==> src/rtl/dfr_matrix_multiply.sv <==
// DFR output layer: Y = X * W in signed fixed point with one shared MAC.
// X/W come from 1-cycle-latency read ports; Y goes out one element at a time.
module dfr_matrix_multiply #(
    parameter int ADDR_WIDTH    = 32,
    parameter int DATA_WIDTH    = 32,
    parameter int X_ROWS        = 5,
    parameter int Y_COLS        = 5,
    parameter int X_COLS_Y_ROWS = 5,
    parameter int FRAC_BITS     = 16,
    parameter int ACC_WIDTH     = 72
) (
    input  logic                  clk,
    input  logic                  rst,
    input  logic                  start,
    output logic                  busy,
    output logic                  done,
    output logic [ADDR_WIDTH-1:0] x_addr,
    input  logic [DATA_WIDTH-1:0] x_data,
    output logic [ADDR_WIDTH-1:0] w_addr,
    input  logic [DATA_WIDTH-1:0] w_data,
    output logic [ADDR_WIDTH-1:0] y_addr,
    output logic [DATA_WIDTH-1:0] y_data,
    output logic                  y_wen
);

    localparam int K  = X_COLS_Y_ROWS;
    localparam int IW = $clog2(X_ROWS + 1);
    localparam int JW = $clog2(Y_COLS + 1);
    localparam int KW = $clog2(K + 1);
    localparam int PW = 2 * DATA_WIDTH;

    if (X_ROWS < 1 || Y_COLS < 1 || K < 1) begin : g_bad_dims
        $error("dfr_matrix_multiply: every dimension must be at least 1");
    end
    if (ACC_WIDTH < PW + $clog2(K + 1)) begin : g_bad_acc
        $error("dfr_matrix_multiply: ACC_WIDTH too narrow for K products");
    end

    localparam logic signed [ACC_WIDTH-1:0] SAT_MAX =
        ACC_WIDTH'({1'b0, {(DATA_WIDTH-1){1'b1}}});
    localparam logic signed [ACC_WIDTH-1:0] SAT_MIN = ~SAT_MAX;

    typedef enum logic [2:0] {
        S_IDLE,
        S_ACC,
        S_LAST,
        S_WRITE,
        S_DONE
    } state_t;

    state_t                        state_q, state_d;
    logic [IW-1:0]                 i_q, i_d;
    logic [JW-1:0]                 j_q, j_d;
    logic [KW-1:0]                 k_q, k_d;
    logic signed [ACC_WIDTH-1:0]   acc_q, acc_d;
    logic                          pv_q, pv_d;
    logic [ADDR_WIDTH-1:0]         xa_q, xa_d;
    logic [ADDR_WIDTH-1:0]         wa_q, wa_d;
    logic [ADDR_WIDTH-1:0]         ya_q, ya_d;
    logic [DATA_WIDTH-1:0]         yd_q, yd_d;

    logic signed [PW-1:0]          prod;
    logic signed [ACC_WIDTH-1:0]   prod_ext;
    logic signed [ACC_WIDTH-1:0]   shifted;
    logic                          last_elem;

    assign prod     = PW'($signed(x_data)) * PW'($signed(w_data));
    assign prod_ext = ACC_WIDTH'(prod);

    assign last_elem = (i_q == IW'(X_ROWS - 1)) && (j_q == JW'(Y_COLS - 1));

    always_comb begin
        state_d = state_q;
        i_d     = i_q;
        j_d     = j_q;
        k_d     = k_q;
        acc_d   = acc_q;
        pv_d    = 1'b0;
        xa_d    = xa_q;
        wa_d    = wa_q;
        ya_d    = ya_q;
        yd_d    = yd_q;
        shifted = '0;

        if (pv_q) begin
            acc_d = acc_q + prod_ext;
        end

        unique case (state_q)
            S_IDLE: begin
                if (start) begin
                    state_d = S_ACC;
                    i_d     = '0;
                    j_d     = '0;
                    k_d     = '0;
                    acc_d   = '0;
                    xa_d    = '0;
                    wa_d    = '0;
                end
            end
            // address registers already hold element k; prefetch k+1
            S_ACC: begin
                pv_d = 1'b1;
                if (k_q == KW'(K - 1)) begin
                    state_d = S_LAST;
                end else begin
                    k_d  = k_q + KW'(1);
                    xa_d = xa_q + ADDR_WIDTH'(1);
                    wa_d = wa_q + ADDR_WIDTH'(Y_COLS);
                end
            end
            S_LAST: begin
                state_d = S_WRITE;
                ya_d    = ADDR_WIDTH'(i_q) * ADDR_WIDTH'(Y_COLS)
                        + ADDR_WIDTH'(j_q);
                shifted = acc_d >>> FRAC_BITS;
                if (shifted > SAT_MAX) begin
                    yd_d = SAT_MAX[DATA_WIDTH-1:0];
                end else if (shifted < SAT_MIN) begin
                    yd_d = SAT_MIN[DATA_WIDTH-1:0];
                end else begin
                    yd_d = shifted[DATA_WIDTH-1:0];
                end
            end
            S_WRITE: begin
                acc_d = '0;
                k_d   = '0;
                if (j_q == JW'(Y_COLS - 1)) begin
                    j_d = '0;
                    i_d = i_q + IW'(1);
                end else begin
                    j_d = j_q + JW'(1);
                end
                if (last_elem) begin
                    state_d = S_DONE;
                end else begin
                    state_d = S_ACC;
                    xa_d    = ADDR_WIDTH'(i_d) * ADDR_WIDTH'(K);
                    wa_d    = ADDR_WIDTH'(j_d);
                end
            end
            S_DONE: begin
                state_d = S_IDLE;
            end
            default: begin
                state_d = S_IDLE;
            end
        endcase
    end

    always_ff @(posedge clk) begin
        if (rst) begin
            state_q <= S_IDLE;
            i_q     <= '0;
            j_q     <= '0;
            k_q     <= '0;
            acc_q   <= '0;
            pv_q    <= 1'b0;
            xa_q    <= '0;
            wa_q    <= '0;
            ya_q    <= '0;
            yd_q    <= '0;
        end else begin
            state_q <= state_d;
            i_q     <= i_d;
            j_q     <= j_d;
            k_q     <= k_d;
            acc_q   <= acc_d;
            pv_q    <= pv_d;
            xa_q    <= xa_d;
            wa_q    <= wa_d;
            ya_q    <= ya_d;
            yd_q    <= yd_d;
        end
    end

    assign busy   = (state_q != S_IDLE);
    assign done   = (state_q == S_DONE);
    assign y_wen  = (state_q == S_WRITE);
    assign x_addr = xa_q;
    assign w_addr = wa_q;
    assign y_addr = ya_q;
    assign y_data = yd_q;

endmodule
==> config.mk <==
export PLATFORM = asap7
export DESIGN_NAME = dfr_matrix_multiply
export DESIGN_NICKNAME = d
export VERILOG_FILES = /design/src/rtl/dfr_matrix_multiply.sv
export SDC_FILE = /design/constraint.sdc
export NUM_CORES = 2
export LEC_CHECK = 0
export BUFFER_PORTS_ARGS = -buffer_cell BUFx2_ASAP7_75t_R
export CAP_MARGIN = 30
export CORE_MARGIN = 1.5
export CORE_UTILIZATION = 45
export CORNER = TC
export CTS_CLUSTER_SIZE = 24
export DETAILED_ROUTE_END_ITERATION = 8
export PLACE_DENSITY_LB_ADDON = 0.08
export SLEW_MARGIN = 5
export SYNTH_ARGS = -nofsm -noshare
export SYNTH_HDL_FRONTEND = slang
export SYNTH_SLANG_ARGS = --single-unit
==> constraint.sdc <==
# times in ps, capacitances in fF
create_clock -name clk -period 1610 [get_ports clk]
set_clock_uncertainty 5 [all_clocks]
set_input_delay 161 -clock clk [delete_from_list [all_inputs] [get_ports clk]]
set_output_delay 161 -clock clk [all_outputs]
set_load 1 [all_outputs]
==> impl_results.md <==
* Status: complete, no violations
* H-tree levels at 4
* Slew Viols, Final at 0
* Core area at 0.001603 mm²
* FMAX at 0.6605 GHz
* Most common cell after layout, fill and taps aside: INVx1
* Maximum clock path buffer count at 2
* Share of cells above drive strength 1 at 0.3468
* Residual DRC at 0
* Avg Cell Area, Syn at 0.1070 µm²
* Die ar. at 0.001863 mm²
* Crit path largest cell delay at 187 ps
* Via density at 6.924
* Worst skew pair latency at 83 ps
* Reg2reg setup slack at 261 ps
* Simple-Gate Fraction of Synth Area at 0.2374
* Path type of the worst min-delay path: flip-flop to flip-flop
* CP max FO at 36
* Setup TNS at 0 ps
* Final wirelength at 17990 µm
* ANT nets after route at 0
* Setup CP Type: primary input to flip-flop
* Synth area leader: FAx1
* Post-synthesis adder-cell area fraction at 0.3390
* Drt pass-1 iters at 4
* Most frequent cells in the layout: INVx1, AND2x2, FAx1, NAND2x1, XNOR2x2
* Endpoint class of the critical path: flip-flop
* Slew headroom at 0.1331
* Period minus WS final at 1514 ps
* Post-synthesis compound-gate area fraction at 0.08476
* Flops & latches, synth at 187
* DIE HEIGHT at 43.17 µm
* Die X-Extent at 43.17 µm
* # setup viols final at 0
* CTS tree: done
* Detail Placement HPWL at 15460 µm
* Largest net degree at the start of global routing at 76
* Fin nets at 7924
* Number of max-cap violations at 0
* WP data required at 1660 ps
* Worst-margin pin slew at 277.4 ps
* Clock-pin slew on the worst setup and hold paths at 16 ps
* Global-route usage over all layers at 0.1184
* Root Driver: BUFx8
* Crit start category: primary input
* Clk sinks at 187
* Yosys warning total at 1
* CTS buffer count at 17
* Sequential-to-total area share from yosys stat at 0.07510
* Hold buffers post-CTS at 0
* Async SR Flop Fraction at 0
* Number of global-route vias before repair at 48470
* Initial Utilization at 0.4529
* Cell variety after synth at 41
* Post-Syn Area at 726.1 µm²
* Diodes inserted at 0
* Avg WL per Cell at 2.528 µm
* Initial DRC count at 907
* Port-buffer cells at 171
* Largest family of logic cells by synthesized area: adder cells
* Final Hold Fails at 0
* P&R area growth vs syn at 2.068%
* Final Cycle Share at 0.9404
* Final Wtd Congestion at 0.6078
* Rows at 148
* Setup Fix Bufs, Post-CTS at 0
* XOR/XNOR share of the synthesized area at 0.1083
* Num ports at 198
* Synth Flop Type: DFFHQNx1
* Total grt overflow at 0
* Post-CTS sizing at 0
* WP data arrival at 1564 ps
* Most used cell along the critical path: FAx1
* First-pass GRT wire length at 27830 µm
* Unrepaired setup endpoints after global routing: false
* Slowest CP cell: FAx1
* Vias at 49270
* Cells after Synth at 6786
* Top cells by area, synth: FAx1, AND2x2, INVx1
* Synth top area share at 0.3163
## cells in the mapped netlist, types with 2 or more instances
library cell and count:
INVx2 2, AOI21x1 39, BUFx3 3, OR2x2 101, OR5x1 14, AO32x1 19, AO211x2 4, BUFx2 339
AND2x2 1149, AND5x1 5, NOR3x1 3, OA211x2 54, FAx1 1125, NAND3x1 7, AOI211x1 5, OA21x2 128
OA31x2 3, AOI22x1 2, AO22x1 7, DFFHQNx1 187, MAJx2 126, OAI21x1 98, INVx1 2005, OAI22x1 30
XNOR2x2 246, NAND2x1 257, AO221x1 12, OR3x1 85, AND4x1 17, XOR2x2 243, AO21x1 155, NOR2x1 160
AND3x1 123, OR4x1 26
## routing by layer
layer	up-vias	track usage	wire, µm
M1	16870	-	-
M2	29860	0.2679	6494
M3	2312	0.2705	9942
M4	228	0.01686	1206
M5	2	0.01350	344
M6	0	0	0
M7	-	0	0
## cell families (layout without fill, tap and decap cells)
kind of cell             Yosys count  after routing
AND/OR/NAND/NOR                 1948           1948
flip-flops                       187            187
other                              1             26
buffers and inverters           2349           2283
adder cells (fa/ha/maj)         1251           1251
XOR/XNOR                         490            490
AO/OA/AOI/OAI                    560            560
## flip-flops by register name (all words and copies together) (netlist names)
name and flops:
state_q 3, y_addr 6, k_q 3, j_q 3
acc_q 72, i_q 3, pv_q 1, x_addr 32
y_data 32, w_addr 32
## through the flow
step,hold slack [ps],std cells,setup slack [ps],util,cell area [µm²]
after floorplan,45.49,6811,6.964,-,727.1
after global placement,47.26,7084,39.24,0.4568,732.4
after detailed placement,47.10,7084,35.86,0.4568,732.4
after CTS,47.10,7116,108.9,0.4622,741.1
after global routing,48.19,7116,50.17,0.4622,741.1
final,46.73,7116,95.88,0.4622,741.1
## layout make-up
cell class / instances / area (µm²)
Clock buffer: 19 / 5.628
Tap cell: 371 / 10.82
Fill cell: 9266 / 862.2
Sequential cell: 187 / 54.56
Inverter: 2007 / 87.83
Clock inverter: 13 / 3.091
Multi-Input combinational cell: 4249 / 558.7
Timing Repair Buffer: 244 / 19.32
Tie cell: 26 / 1.137
## worst max-delay path: cells and delay by family
family | cells | cell delay, ps
AO/OA/AOI/OAI | 8 | 210
XOR/XNOR | 4 | 205
adder cells (fa/ha/maj) | 8 | 634
buffers and inverters | 5 | 166
AND/OR/NAND/NOR | 4 | 107
## path summary, 6_finish.rpt
kind | cells past startpoint | from | to
worst min-delay path | 1 | y_data[9] | y_data[9]
worst max register to register | 30 | acc_q[30] | y_data[19]
worst max-delay path | 29 | w_data[24] | y_data[2]
worst min register to register | 1 | y_data[9] | y_data[9]
Power is left out: the tool's default activity adds up to more than one toggle a clock period on the data nets, which glitch-free logic cannot reach.
